--- src/rtl/arbiter_rr_hold.sv ---
// Registered round-robin arbiter with grant hold and an optional hold timeout.
// One requester owns the resource at a time. Ownership is held while the owner
// keeps requesting. Priority then rotates past the released owner.
module arbiter_rr_hold #(
    parameter int n        = 8,
    parameter int HOLD_MAX = 16,
    parameter int IW       = (n > 1) ? $clog2(n) : 1,
    parameter int CW       = ($clog2(HOLD_MAX + 1) > 1) ? $clog2(HOLD_MAX + 1) : 1
) (
    input  logic          clk,
    input  logic          reset,
    input  logic [0:n-1]  r,
    output logic [0:n-1]  g,
    output logic          busy,
    output logic [IW-1:0] gid,
    output logic          timeout
);

    typedef enum logic {IDLE, GRANT} state_t;

    state_t        state, state_n;
    logic [IW-1:0] ptr, ptr_n;
    logic [CW-1:0] cnt, cnt_n;
    logic [0:n-1]  g_n;
    logic          busy_n;
    logic [IW-1:0] gid_n;
    logic          timeout_n;

    logic          found;
    logic [IW-1:0] win;
    int unsigned   idx;

    // Rotating priority scan: first requester at or after ptr, wrapping at n-1.
    always_comb begin
        found = 1'b0;
        win   = '0;
        idx   = 0;
        for (int unsigned i = 0; i < n; i++) begin
            idx = 32'(ptr) + i;
            if (idx >= n) idx = idx - n;
            if (!found && r[IW'(idx)]) begin
                found = 1'b1;
                win   = IW'(idx);
            end
        end
    end

    // Next-state and next-output logic; timeout is a single-cycle pulse.
    always_comb begin
        state_n   = state;
        ptr_n     = ptr;
        cnt_n     = cnt;
        g_n       = g;
        busy_n    = busy;
        gid_n     = gid;
        timeout_n = 1'b0;
        case (state)
            IDLE: begin
                if (found) begin
                    g_n      = '0;
                    g_n[win] = 1'b1;
                    gid_n    = win;
                    busy_n   = 1'b1;
                    cnt_n    = CW'(1);
                    state_n  = GRANT;
                end
            end
            GRANT: begin
                if (!r[gid] || (HOLD_MAX != 0 && cnt == CW'(HOLD_MAX))) begin
                    // Release and revoke share the same path; only the pulse differs.
                    g_n       = '0;
                    busy_n    = 1'b0;
                    ptr_n     = (gid == IW'(n - 1)) ? '0 : gid + IW'(1);
                    state_n   = IDLE;
                    timeout_n = r[gid];
                end else if (cnt != '1) begin
                    cnt_n = cnt + CW'(1);
                end
            end
            default: state_n = IDLE;
        endcase
    end

    // State and output registers with synchronous reset.
    always_ff @(posedge clk) begin
        if (reset) begin
            state   <= IDLE;
            ptr     <= '0;
            cnt     <= '0;
            g       <= '0;
            busy    <= 1'b0;
            gid     <= '0;
            timeout <= 1'b0;
        end else begin
            state   <= state_n;
            ptr     <= ptr_n;
            cnt     <= cnt_n;
            g       <= g_n;
            busy    <= busy_n;
            gid     <= gid_n;
            timeout <= timeout_n;
        end
    end

endmodule

--- config.mk ---
export PLATFORM = ihp-sg13g2
export DESIGN_NAME = arbiter_rr_hold
export DESIGN_NICKNAME = d
export VERILOG_FILES = /design/src/rtl/arbiter_rr_hold.sv
export SDC_FILE = /design/constraint.sdc
export NUM_CORES = 1
export LEC_CHECK = 0
export BUFFER_PORTS_ARGS = -buffer_cell sg13g2_buf_2
export CORE_MARGIN = 20
export CORE_UTILIZATION = 51
export DETAILED_ROUTE_END_ITERATION = 10
export PLACE_DENSITY_LB_ADDON = 0.15
export SLEW_MARGIN = 20
export SYNTH_ARGS = -nofsm -noshare
export SYNTH_HDL_FRONTEND = slang
export SYNTH_SLANG_ARGS = --single-unit
export TNS_END_PERCENT = 20
--- constraint.sdc ---
create_clock -name clk -period 5.3 [get_ports clk]
set_clock_uncertainty 0.1 [all_clocks]
set_input_delay 0 -clock clk [delete_from_list [all_inputs] [get_ports clk]]
set_output_delay 0 -clock clk [all_outputs]
set_load 0.01 [all_outputs]
# [Word level (Yosys, flattened, before mapping)]
# Cells that the tools add are included.
[totals] in_bits=10 wordCells=151 output_inout_bits=13 ff_bits=22
[op_classes] add_sub_neg=17 n_bitwise=12 n_reduce_logical=22 mux=67 eq_ne=7 order_cmp=19
[op_table] cell="4-bit >= comparator (second input constant)" n=17
[op_table] cell="3-bit 2-to-1 mux" n=17
[op_table] cell="3-bit NOT with 4-bit output" n=10
[op_table] cell="1-bit 2-to-1 mux" n=31
[op_table] cell="1-bit binary-select mux with 3-bit select" n=9
[op_table] cell="3-bit by 1-bit subtractor with 3-bit output (second input constant)" n=8
[op_table] cell="3-bit by 3-bit adder with 4-bit output (second input constant)" n=4
[op_table] cell="8-bit 2-to-1 mux" n=2
[op_table] cell="8-bit case mux with 2 select lines" n=1
[op_table] cell="5-bit 2-to-1 mux" n=3
[op_table] cell="5-bit case mux with 2 select lines" n=1
[op_table] cell="3-bit by 2-bit adder with 4-bit output (second input constant)" n=2
[op_table] cell="1-bit logical AND" n=8
[op_table] cell="1-bit logical NOT" n=8
[op_table] cell="2-bit AND reduction" n=3
[op_table] cell="5-bit by 1-bit adder with 5-bit output (second input constant)" n=1
[op_table] cell="5-bit == test (second input constant)" n=1
[op_table] cell="5-bit != test (second input constant)" n=1
[op_table] cell="3-bit by 1-bit adder with 4-bit output (second input constant)" n=1
[op_table] cell="3-bit by 4-bit >= comparator with 1-bit output (second input constant)" n=1
[op_table] cell="4-bit by 1-bit less-than comparator with 1-bit output (second input constant)" n=1
[op_table] cell="2-bit by 1-bit != test with 1-bit output (second input constant)" n=2
[op_table] cell="2-bit != test (second input constant)" n=2
[op_table] cell="1-bit case mux with 2 select lines" n=2
[op_table] cell="other kinds (7)" n=8

# [Logic depth before layout (Yosys ltp)]
# Gate-level depths: netlist of run 1.
[depth] word_depth=35 ltp_mapped=12 depth_no_buf=8

# [Worst setup path before layout of run 1]
# Ideal clock, no wire load.
[synth_path] path_type="reg2reg" start="reg ptr[1]" end="reg g[3] (netlist name)" setup_ps=130 t_required_ps=5070 stages_incl_launch_ff=9 period_less_slack_ps=1865 path_slack_ps=3435 arrival_time_ps=1634 n_path_buf=1 path_cell_list="dfrbpq_1 > buf_16 > inv_1 > mux4_1 > nor4_2 > nand3_1 > and4_1 > or4_1 > o21ai_1"
[synth_via] elab_chain_len=35 word_cells_on_any_way=103 classes_between="add/sub: 15; order compare: 10; eq/ne: 1; mux: 52; bitwise: 9; reduce/logical: 16"
[synth_lines] item="start, declared" line_no="22" text="logic [IW-1:0] ptr, ptr_n;"
[synth_lines] item="start signal, assigned" line_no="96" text="ptr <= ptr_n;"
[synth_lines] item="branches (longest 35 deep; another with 3-bit by 1-bit adder with 4-bit output)"
[synth_lines] item="end signal, assigned" line_no="98" text="g <= g_n;"
[synth_lines] item="end, declared" line_no="13" text="output logic [0:n-1] g,"
# Parallel ways; which one is timed is not known. The select of a mux whose other input is x is not followed.
# A chain may end at the register's enable or synchronous reset.

# [Worst setup path in the final report of run 1]
[layout_path] start="reg ptr[0]" end="reg g[2] (netlist name)"
# Same word-level chain as after synthesis.

==> metrics.cfg, run 1 <==
[logic_synthesis]
syn_area_per_cell_um2=15.02
ys_ff_latch=22
netlist.area_leader.share_pct=27.39
synth_area_leaders=dfrbpq_1 27%, mux2_1 9.2%, mux4_1 7.7%
synthCells=262
yosysWarningCount=1
yosys.area.top_type=dfrbpq_1
synthDistinctLibCells=36
syn-cell-area_um2=3935
seq_area_frac_synth_pct=27.39

[cts]
clock_sinks=22
insertion_delay_ps=190
htreeDepth=2
numCtsBuffers=5
cts-root-buf=buf_4
cts_tree=done
ctsResizeCount=0
clockBufferDepth=2
clkTransAtPathRegs_ps=40

[die]
start_util_pct=54.17
pin_count=23
core_area_um2=7265
dieHeight_um=127.8
dieWidth_um=127.8
fp.dieArea_um2=16340
taps=0
placementRows=22

[grt]
grt_max_degree=9
grt_antenna_before_repair=0
grt_pass1_wl_mm=12.73
grt_usage_pct=6.692
grt_pass1_vias=2100
grt_overflow_total=0

[pwr]
p_leak_nw=202.0
powerDensity_nw_per_um2=167.5
ir_drop_uv=2715

[timing]
worst_pin_slew_ps=345.6
finalCritPeriodShare_pct=44.88
worst_slack_ps=2921
maxSlewViolCount=0
hold_viol=0
timing.fmax_mhz=420.4
period_needed_ps=2379
rsz0062_at_grt=false
setup_viol=0
drv_fanout=0
relSlewSlack_pct=86.22
tns_ps=0

[route]
drc=0
wl_metal2_mm=4.088
dr.pass1.iters=4
dr_wl_metal4_um=321
dr_wl_metal3_mm=3.254
viasPerCell=6.525
wl_per_cell_um=24.10
antenna_left=0
top_layer_used=Metal4
drt-total-wl_mm=7.664
route.vias.total=2075
drt_iter0_markers=120

[final_layout]
final_common_cell=nand2_1
final_cell_mix=27 x nand2_1, 26 x buf_1, 24 x o21ai_1
fillCellCount=421
drive_above_1_share_pct=11.32
antenna_cells=0
area_growth_pct=7.792
nets=328

[setup_path]
arrival_ps=2340
crit_type=reg -> reg
critPathRequiredTime_ps=5260
start_kind=flip-flop
path_max_fanout=8
endpoint_kind=flip-flop

[placement]
pre_cts_ws_ps=2987
place.port_buffers=22
gp_congestion=0.4824
dp_hpwl_mm=6.095

[job]
drv_cap=0

[hold_path]
hp-class=reg -> reg

[status]
status=completed

sequential cells by signal, summed over array words and instances (netlist names):
name / flops
ptr: 3
busy: 1
gid: 3
cnt: 5
timeout: 1
g: 8
state: 1
logic make-up (layout without fill, tap and decap cells):
kind of cell,count (synthesis),after routing,synth area share (%)
AND/OR/NAND/NOR,114,114,27.20
AO/OA/AOI/OAI,60,60,16.08
buffers and inverters,32,67,10.05
multiplexers,30,30,17.98
flip-flops,22,22,27.39
XOR/XNOR,3,3,1.107
other,1,22,0.1844
final timing paths:
| kind | startpoint | to | slack (ps) | depth (start not counted) |
|---|---|---|---|---|
| max | ptr[0] | g[2] | 2920 | 11 |
| min | g[5] | g[5] | 180 | 2 |
| max reg2reg | ptr[0] | g[2] | 2920 | 11 |
| min reg2reg | g[5] | g[5] | 180 | 2 |
Yosys cell counts:
library cell	n
a21o_1	3
a21oi_1	12
a21oi_2	3
a221oi_1	8
a22oi_1	10
and2_1	8
and3_1	5
and4_1	5
buf_1	9
buf_16	3
buf_2	3
buf_4	4
buf_8	2
dfrbpq_1	22
inv_1	10
inv_2	1
mux2_1	20
mux2_2	2
mux4_1	8
nand2_1	27
nand2b_1	5
nand3_1	6
nand3b_1	5
nand4_1	3
nor2_1	19
nor2b_1	10
nor3_1	9
nor3_2	1
nor4_1	4
nor4_2	2
o21ai_1	24
or2_1	3
or4_1	2
tiehi	1
xnor2_1	1
xor2_1	2
stage by stage:
stage               total power, W  util, %  hold WS [ps]  cells  instance area [um^2]
finish                   0.0007106    58.39         184.4    318                  4242
global route             0.0007555    58.39         206.6    318                  4242
CTS                      0.0007113    58.39         188.2    318                  4242
detailed placement       0.0006376    57.02         99.37    310                  4142
global placement         0.0006328    57.02         99.28    310                  4142
floorplan                0.0005835        -        -41.29    283                  4088
power by group:
part | internal (W) | switching [W]
logic | 0.000159 | 0.000185
registers | 0.000268 | 0.0000252
clock network | 0.0000359 | 0.0000371
routing by layer:
metal   track usage [%]  vias up
Metal5                0        -
Metal4           0.2920        0
Metal3            10.12       65
Metal2            17.28      940
Metal1                -     1070
critical path, cell delays in order, from the launching register on:
cell and delay, ps:
dfrbpq_1 270, buf_1 190, buf_1 190, nor2b_1 80, a22oi_1 90, nand4_1 220
nor4_2 210, buf_1 190, nand3_1 160, and4_1 150, or4_1 280, o21ai_1 110
repair_timing:
action | in CTS | in global routing
endpoints found under the hold margin | 4 | 0
hold buffers | 1 | 0
setup buffers | 0 | 0
final cells by class:
cell class | instances | area, um^2 | share of cell area [%]
clock inverter | 2 | 10.89 | 0.2566
multi-input combinational | 207 | 2455 | 57.87
clock buffer | 5 | 72.58 | 1.711
timing repair buffer | 49 | 404.6 | 9.538
sequential | 22 | 1078 | 25.41
inverter | 11 | 61.69 | 1.454
tie | 22 | 159.7 | 3.764
(Power assumes the default switching activity.)
==> run 2: changes to the inputs <==
- clock period: 5.3 -> 2.3 ns (I/O delays scaled with it)
==> metrics.cfg, run 2 (synthesis gave the netlist of run 1 again) <==
[setup_path]
critPathRequiredTime_ps=2250  ; was 5260 ps
path_delay_family=simple AND/OR/NAND/NOR gates  ; unchanged
arrival_ps=2100  ; was 2340 ps
path_cells=buf_8 -> buf_1 -> nor2_1 -> a22oi_1 -> nand4_1 -> nor4_2 -> buf_2 -> buf_1 -> o21ai_1 -> and4_1 -> or4_1 -> o21ai_1  ; was buf_1 -> buf_1 -> nor2b_1 -> a22oi_1 -> nand4_1 -> nor4_2 -> buf_1 -> nand3_1 -> and4_1 -> or4_1 -> o21ai_1
r2r-start=ptr[1]  ; was ptr[0]
slowest_delay_ps=290  ; was 280 ps
rr_worst_depth=12  ; was 11
path_max_fanout=7  ; was 8
crit_buf_inv=4  ; was 3
cp-endpoint=g[3]  ; was g[2]
cpMaxStageDelayCell=or4_1  ; unchanged
endpoint_kind=flip-flop  ; unchanged
cp.depth=12  ; was 11
rrSetupSlack_ps=140  ; was 2920 ps
r2r_end=g[3]  ; was g[2]
crit_start=ptr[1]  ; was ptr[0]
start_kind=flip-flop  ; unchanged
crit_type=reg -> reg  ; unchanged

[final_layout]
antenna_cells=0  ; unchanged
area_growth_pct=9.313  ; was 7.792%
nets=333  ; was 328
regMostFlops=g  ; unchanged
final_cells=323  ; was 318
drive_above_1_share_pct=12.69  ; was 11.32%
fin_util_pct=59.22  ; was 58.39%
reg_top3=g: 8 flops, cnt: 5 flops  ; unchanged
largest_reg_flops=8  ; unchanged
final_cell_mix=27 x nand2_1, 27 x buf_1, 25 x buf_2  ; was 27 x nand2_1, 26 x buf_1, 24 x o21ai_1

[die]
dieWidth_um=127.8  ; unchanged
fp.dieArea_um2=16340  ; unchanged
start_util_pct=54.17  ; unchanged
pin_count=23  ; unchanged
placementRows=22  ; unchanged
taps=0  ; unchanged
dieHeight_um=127.8  ; unchanged
core_area_um2=7265  ; unchanged

[route]
antenna_left=0  ; unchanged
route.vias.total=2028  ; was 2075
wl_per_cell_um=23.47  ; was 24.10 um
viasPerCell=6.279  ; was 6.525
drt_iter0_markers=182  ; was 120
drt-total-wl_mm=7.580  ; was 7.664 mm
dr.pass1.iters=4  ; unchanged
drc=0  ; unchanged

[timing]
worst_pin_slew_ps=354.2  ; was 345.6 ps
maxSlewViolCount=0  ; unchanged
relSlewSlack_pct=85.87  ; was 86.22%
hold_viol=0  ; unchanged
rsz0062_at_grt=false  ; unchanged
worst_slack_ps=142.3  ; was 2921 ps
timing.fmax_mhz=463.5  ; was 420.4 MHz
setup_viol=0  ; unchanged
drv_fanout=0  ; unchanged
finalCritPeriodShare_pct=93.81  ; was 44.88%
period_needed_ps=2158  ; was 2379 ps
tns_ps=0  ; unchanged

[placement]
gp_congestion=0.4803  ; was 0.4824
dp_cells=314  ; was 310
place.port_buffers=22  ; unchanged
pre_cts_ws_ps=109.6  ; was 2987 ps
dp_hpwl_mm=6.154  ; was 6.095 mm

[cts]
htreeDepth=2  ; unchanged
clock_sinks=22  ; unchanged
cts-root-buf=buf_4  ; unchanged
clockBufferDepth=2  ; unchanged
clkTransAtPathRegs_ps=40  ; about the same
insertion_delay_ps=190  ; about the same
cts_tree=done  ; unchanged
numCtsBuffers=5  ; unchanged

[hold_path]
hp-class=reg -> reg  ; unchanged

[grt]
grt_pass1_vias=2081  ; was 2100
grt_max_degree=9  ; unchanged
grt_usage_pct=6.654  ; was 6.692%
grt_antenna_before_repair=0  ; unchanged
grt_pass1_wl_mm=12.42  ; was 12.73 mm
grt_overflow_total=0  ; unchanged

[pwr]
powerDensity_nw_per_um2=382.8  ; was 167.5 nW/um^2
totalPowerFinal_w=0.001647  ; was 0.0007106 W
p_leak_nw=201.5  ; was 202.0 nW
ir_drop_uv=4464  ; was 2715 uV

[job]
drv_cap=0  ; unchanged

[status]
status=completed  ; unchanged

## run 2: tightest hold or removal path, delay by kind of cell, from the launching register on
family / cells / cell delay, ps
AOI/OAI and AO/OA: 1 / 40
DFF: 1 / 180
and+or+nand+nor: 1 / 40
## run 2: per-layer routing
layer | share of wire [%] | GRT usage (%) | vias to the layer above | routed length (um)
Metal1 | - | - | 1073 | -
Metal2 | 54 | 17.14 | 913 | 4114
Metal3 | 43 | 10.31 | 42 | 3261
Metal4 | 2.7 | 0 | 0 | 204
Metal5 | 0 | 0 | - | 0
## run 2: report_power, final
| part | switching (W) | internal, W |
|---|---|---|
| Clock | 0.0000837 | 0.0000827 |
| Sequential | 0.0000555 | 0.000618 |
| Combinational | 0.000424 | 0.000382 |
| Total | 0.000564 | 0.00108 |
## run 2: worst min-delay path by stage
stage / from / end / slack (ps) / cells after the start
finish: g[1] / g[1] / 180 / 2
detailed placement: timeout / timeout / 130 / 1
global placement: timeout / timeout / 130 / 1
CTS: g[1] / g[1] / 190 / 2
floorplan: reset / gid[2] / -40 / 1
global route: g[2] / g[2] / 200 / 2
## run 2: through the flow
| step | instance area, um^2 | hold WS, ps |
|---|---|---|
| 6_report | 4302 | 183.2 |
| 5_1_grt | 4302 | 202.2 |
| 4_1_cts | 4289 | 189.2 |
| 3_5_place_dp | 4189 | 130.6 |
| 3_3_place_gp | 4189 | 128.9 |
| 2_1_floorplan | 4088 | -41.29 |
## run 2: what timing repair did
action                                  in CTS  in global routing
hold buffers                                 1                  0
gates resized for setup                      0                  2
endpoints found under the setup margin       0                  9
setup buffers                                0                  1
hold endpoints to repair                    11                  0
## run 2: cell type report
class                   count  area [um^2]
tie cells                  22        159.7
clock buffers               5        72.58
inverters                  11        61.69
clock inverters             2        10.89
fillers                   417         2963
repair buffers             54        462.7
multi-input cells         207         2455
flip-flops and latches     22         1080
==> run 3: changes to the inputs <==
- ABC_AREA: unset -> 1
- clock period: 2.3 -> 2.4 ns (I/O delays scaled with it)
==> metrics.cfg, run 3 <==
[logic_synthesis]
syn-cell-area_um2=3357  ; was 3935 um^2
yosys.area.top_type=dfrbpq_1  ; unchanged
ys_ff_latch=22  ; unchanged
yosysWarningCount=1  ; unchanged
netlist.area_leader.share_pct=32.11  ; was 27.39%
synthCells=290  ; was 262
yosys-top-cells-count=87 x nand2_1, 38 x nor2_1, 30 x inv_1  ; was 27 x nand2_1, 24 x o21ai_1, 22 x dfrbpq_1
synthDistinctLibCells=24  ; was 36
synthFlopType=dfrbpq_1  ; unchanged
syn_area_per_cell_um2=11.57  ; was 15.02 um^2
synth_most_common_cell=nand2_1  ; unchanged
seq_area_frac_synth_pct=32.11  ; was 27.39%
synth_area_leaders=dfrbpq_1 32%, nand2_1 19%, nor2_1 8.2%  ; was dfrbpq_1 27%, mux2_1 9.2%, mux4_1 7.7%

[die]
start_util_pct=55.06  ; was 54.17%
core_area_um2=6096  ; was 7265 um^2
pin_count=23  ; unchanged
taps=0  ; unchanged
fp.dieArea_um2=14670  ; was 16340 um^2
dieWidth_um=121.1  ; was 127.8 um
placementRows=20  ; was 22
dieHeight_um=121.1  ; was 127.8 um

[cts]
numCtsBuffers=5  ; unchanged
cts_tree=done  ; unchanged
clock_sinks=22  ; unchanged
insertion_delay_ps=190  ; about the same
htreeDepth=2  ; unchanged
cts_setup_buffers=0  ; unchanged
clkTransAtPathRegs_ps=40  ; about the same
cts-root-buf=buf_4  ; unchanged
clockBufferDepth=2  ; unchanged

[timing]
drv_fanout=0  ; unchanged
rsz0062_at_grt=false  ; unchanged
maxSlewViolCount=0  ; unchanged
hold_viol=0  ; unchanged
worst_pin_slew_ps=334.7  ; was 354.2 ps
timing.fmax_mhz=492.3  ; was 463.5 MHz
fin_hold_ws_ps=62.18  ; was 183.2 ps
period_needed_ps=2031  ; was 2158 ps
relSlewSlack_pct=86.65  ; was 85.87%
setup_viol=0  ; unchanged
worst_slack_ps=368.9  ; was 142.3 ps
finalCritPeriodShare_pct=84.63  ; was 93.81%
tns_ps=0  ; unchanged

[pwr]
p_leak_nw=155.2  ; was 201.5 nW
internal_power_w=0.001061  ; was 0.001083 W
totalPowerFinal_w=0.001902  ; was 0.001647 W
p_switching_w=0.0008403  ; was 0.0005637 W
powerDensity_nw_per_um2=510.0  ; was 382.8 nW/um^2
clockPowerShare_pct=8.3  ; was 10.1%
ir_drop_uv=6233  ; was 4464 uV
combPwrFrac_pct=55.7  ; was 49.0%
swShare_pct=44.19  ; was 34.23%
p_seq_share_pct=35.9  ; was 40.9%

[grt]
grt_antenna_before_repair=0  ; unchanged
grt_max_degree=9  ; unchanged
grt_usage_pct=6.300  ; was 6.654%
grt_pass1_wl_mm=10.54  ; was 12.42 mm
grt_overflow_total=0  ; unchanged
grt_pass1_vias=1853  ; was 2081

[status]
status=completed  ; unchanged

[setup_path]
rrSetupSlack_ps=370  ; was 140 ps
arrival_ps=1980  ; was 2100 ps
crit_type=reg -> reg  ; unchanged
endpoint_kind=flip-flop  ; unchanged
critPathRequiredTime_ps=2350  ; was 2250 ps
path_max_fanout=8  ; was 7
start_kind=flip-flop  ; unchanged

[final_layout]
fillCellCount=389  ; was 417
regMostFlops=g  ; unchanged
reg_top3=g: 8 flops, cnt: 5 flops  ; unchanged
antenna_cells=0  ; unchanged
nets=352  ; was 333
drive_above_1_share_pct=15.50  ; was 12.69%
largest_reg_flops=8  ; unchanged
area_growth_pct=11.08  ; was 9.313%
final_common_cell=nand2_1
multi_input_comb_area_um2=1941  ; was 2455 um^2
final_cell_mix=87 x nand2_1, 38 x nor2_1, 32 x inv_1  ; was 27 x nand2_1, 27 x buf_1, 25 x buf_2
register_area_um2=1078  ; was 1080 um^2

[route]
drc=0  ; unchanged
drt-total-wl_mm=6.315  ; was 7.580 mm
viasPerCell=5.363  ; was 6.279
route.vias.total=1834  ; was 2028
drt_iter0_markers=121  ; was 182
wl_per_cell_um=18.46  ; was 23.47 um
antenna_left=0  ; unchanged
dr.pass1.iters=4  ; unchanged

[placement]
dp_hpwl_mm=5.278  ; was 6.154 mm
gp_congestion=0.4750  ; was 0.4803
place.port_buffers=22  ; unchanged
pre_cts_ws_ps=400.4  ; was 109.6 ps

[hold_path]
hp-class=in -> reg  ; was reg -> reg

[job]
drv_cap=0  ; unchanged

[run 3: changes by cell type in the layout (fill, tap and decap cells not counted), sizes merged, moves of 10 or more]
cell	delta
nand2	+72
nand3	+17
nor2	+24
a21oi	+14
nor2b	-10
buf	-24
a22oi	-10
mux2	-22
inv	+23
[run 3: repair_timing]
item,CTS,global route
hold buffers,1,0
endpoints found under the setup margin,0,0
hold endpoints to repair,4,0
resized for setup,0,0
[run 3: final cells by class]
cell class / count / area share (%)
Multi-Input combinational cell: 227 / 52.07
Sequential cell: 22 / 28.91
Timing Repair Buffer: 30 / 7.153
Inverter: 34 / 5.353
Tie cell: 22 / 4.282
Clock buffer: 5 / 1.946
Clock inverter: 2 / 0.2920
[run 3: cells by family (layout without fill, tap and decap cells)]
group | count (synthesis) | in the layout | synth area share [%]
compound gates | 46 | 46 | 12.86
xor+xnor | 5 | 5 | 2.162
buf+inv | 40 | 71 | 9.838
flops | 22 | 22 | 32.11
other cells | 1 | 22 | 0.2162
simple gates | 176 | 176 | 42.81
[run 3: final timing paths]
| check | startpoint | to | depth (start not counted) |
|---|---|---|---|
| max | ptr[0] | g[0] | 17 |
| min | r[7] | timeout | 5 |
| max reg2reg | ptr[0] | g[0] | 17 |
| min reg2reg | cnt[2] | cnt[2] | 2 |
[run 3: routing by layer]
layer	track usage (%)	wire length (um)
Metal2	16.09	3369
Metal3	9.870	2756
Metal4	0	190
Metal5	0	0
[run 3: stage by stage]
step	std cells	utilization (%)	instance area, um^2
after global placement	334	59.52	3629
after detailed placement	334	59.52	3629
final	342	61.16	3729
after CTS	342	61.16	3729
after floorplan	311	-	3509
after global routing	342	61.16	3729
[run 3: power groups by stage]
stage	sequential (W)	combinational, W	clock, W
finish	0.000683	0.00106	0.000159
global route	0.000691	0.00121	0.000178
CTS	0.000684	0.00106	0.000165
detailed placement	0.000690	0.00105	0
global placement	0.000688	0.00104	0
floorplan	0.000681	0.000841	0
[run 3: worst max-delay path: stages (launching register included)]
cell,delay (ps)
dfrbpq_1,290
inv_4,80
buf_1,140
nand2_1,50
nand2_1,100
nand2_1,70
nand2_2,70
nand2_2,40
nand2_2,70
nor3_2,160
nand3_1,130
nor2_2,80
nand3b_1,110
nand2_2,100
nand2_2,60
inv_2,80
nand2_1,60
a21oi_1,100
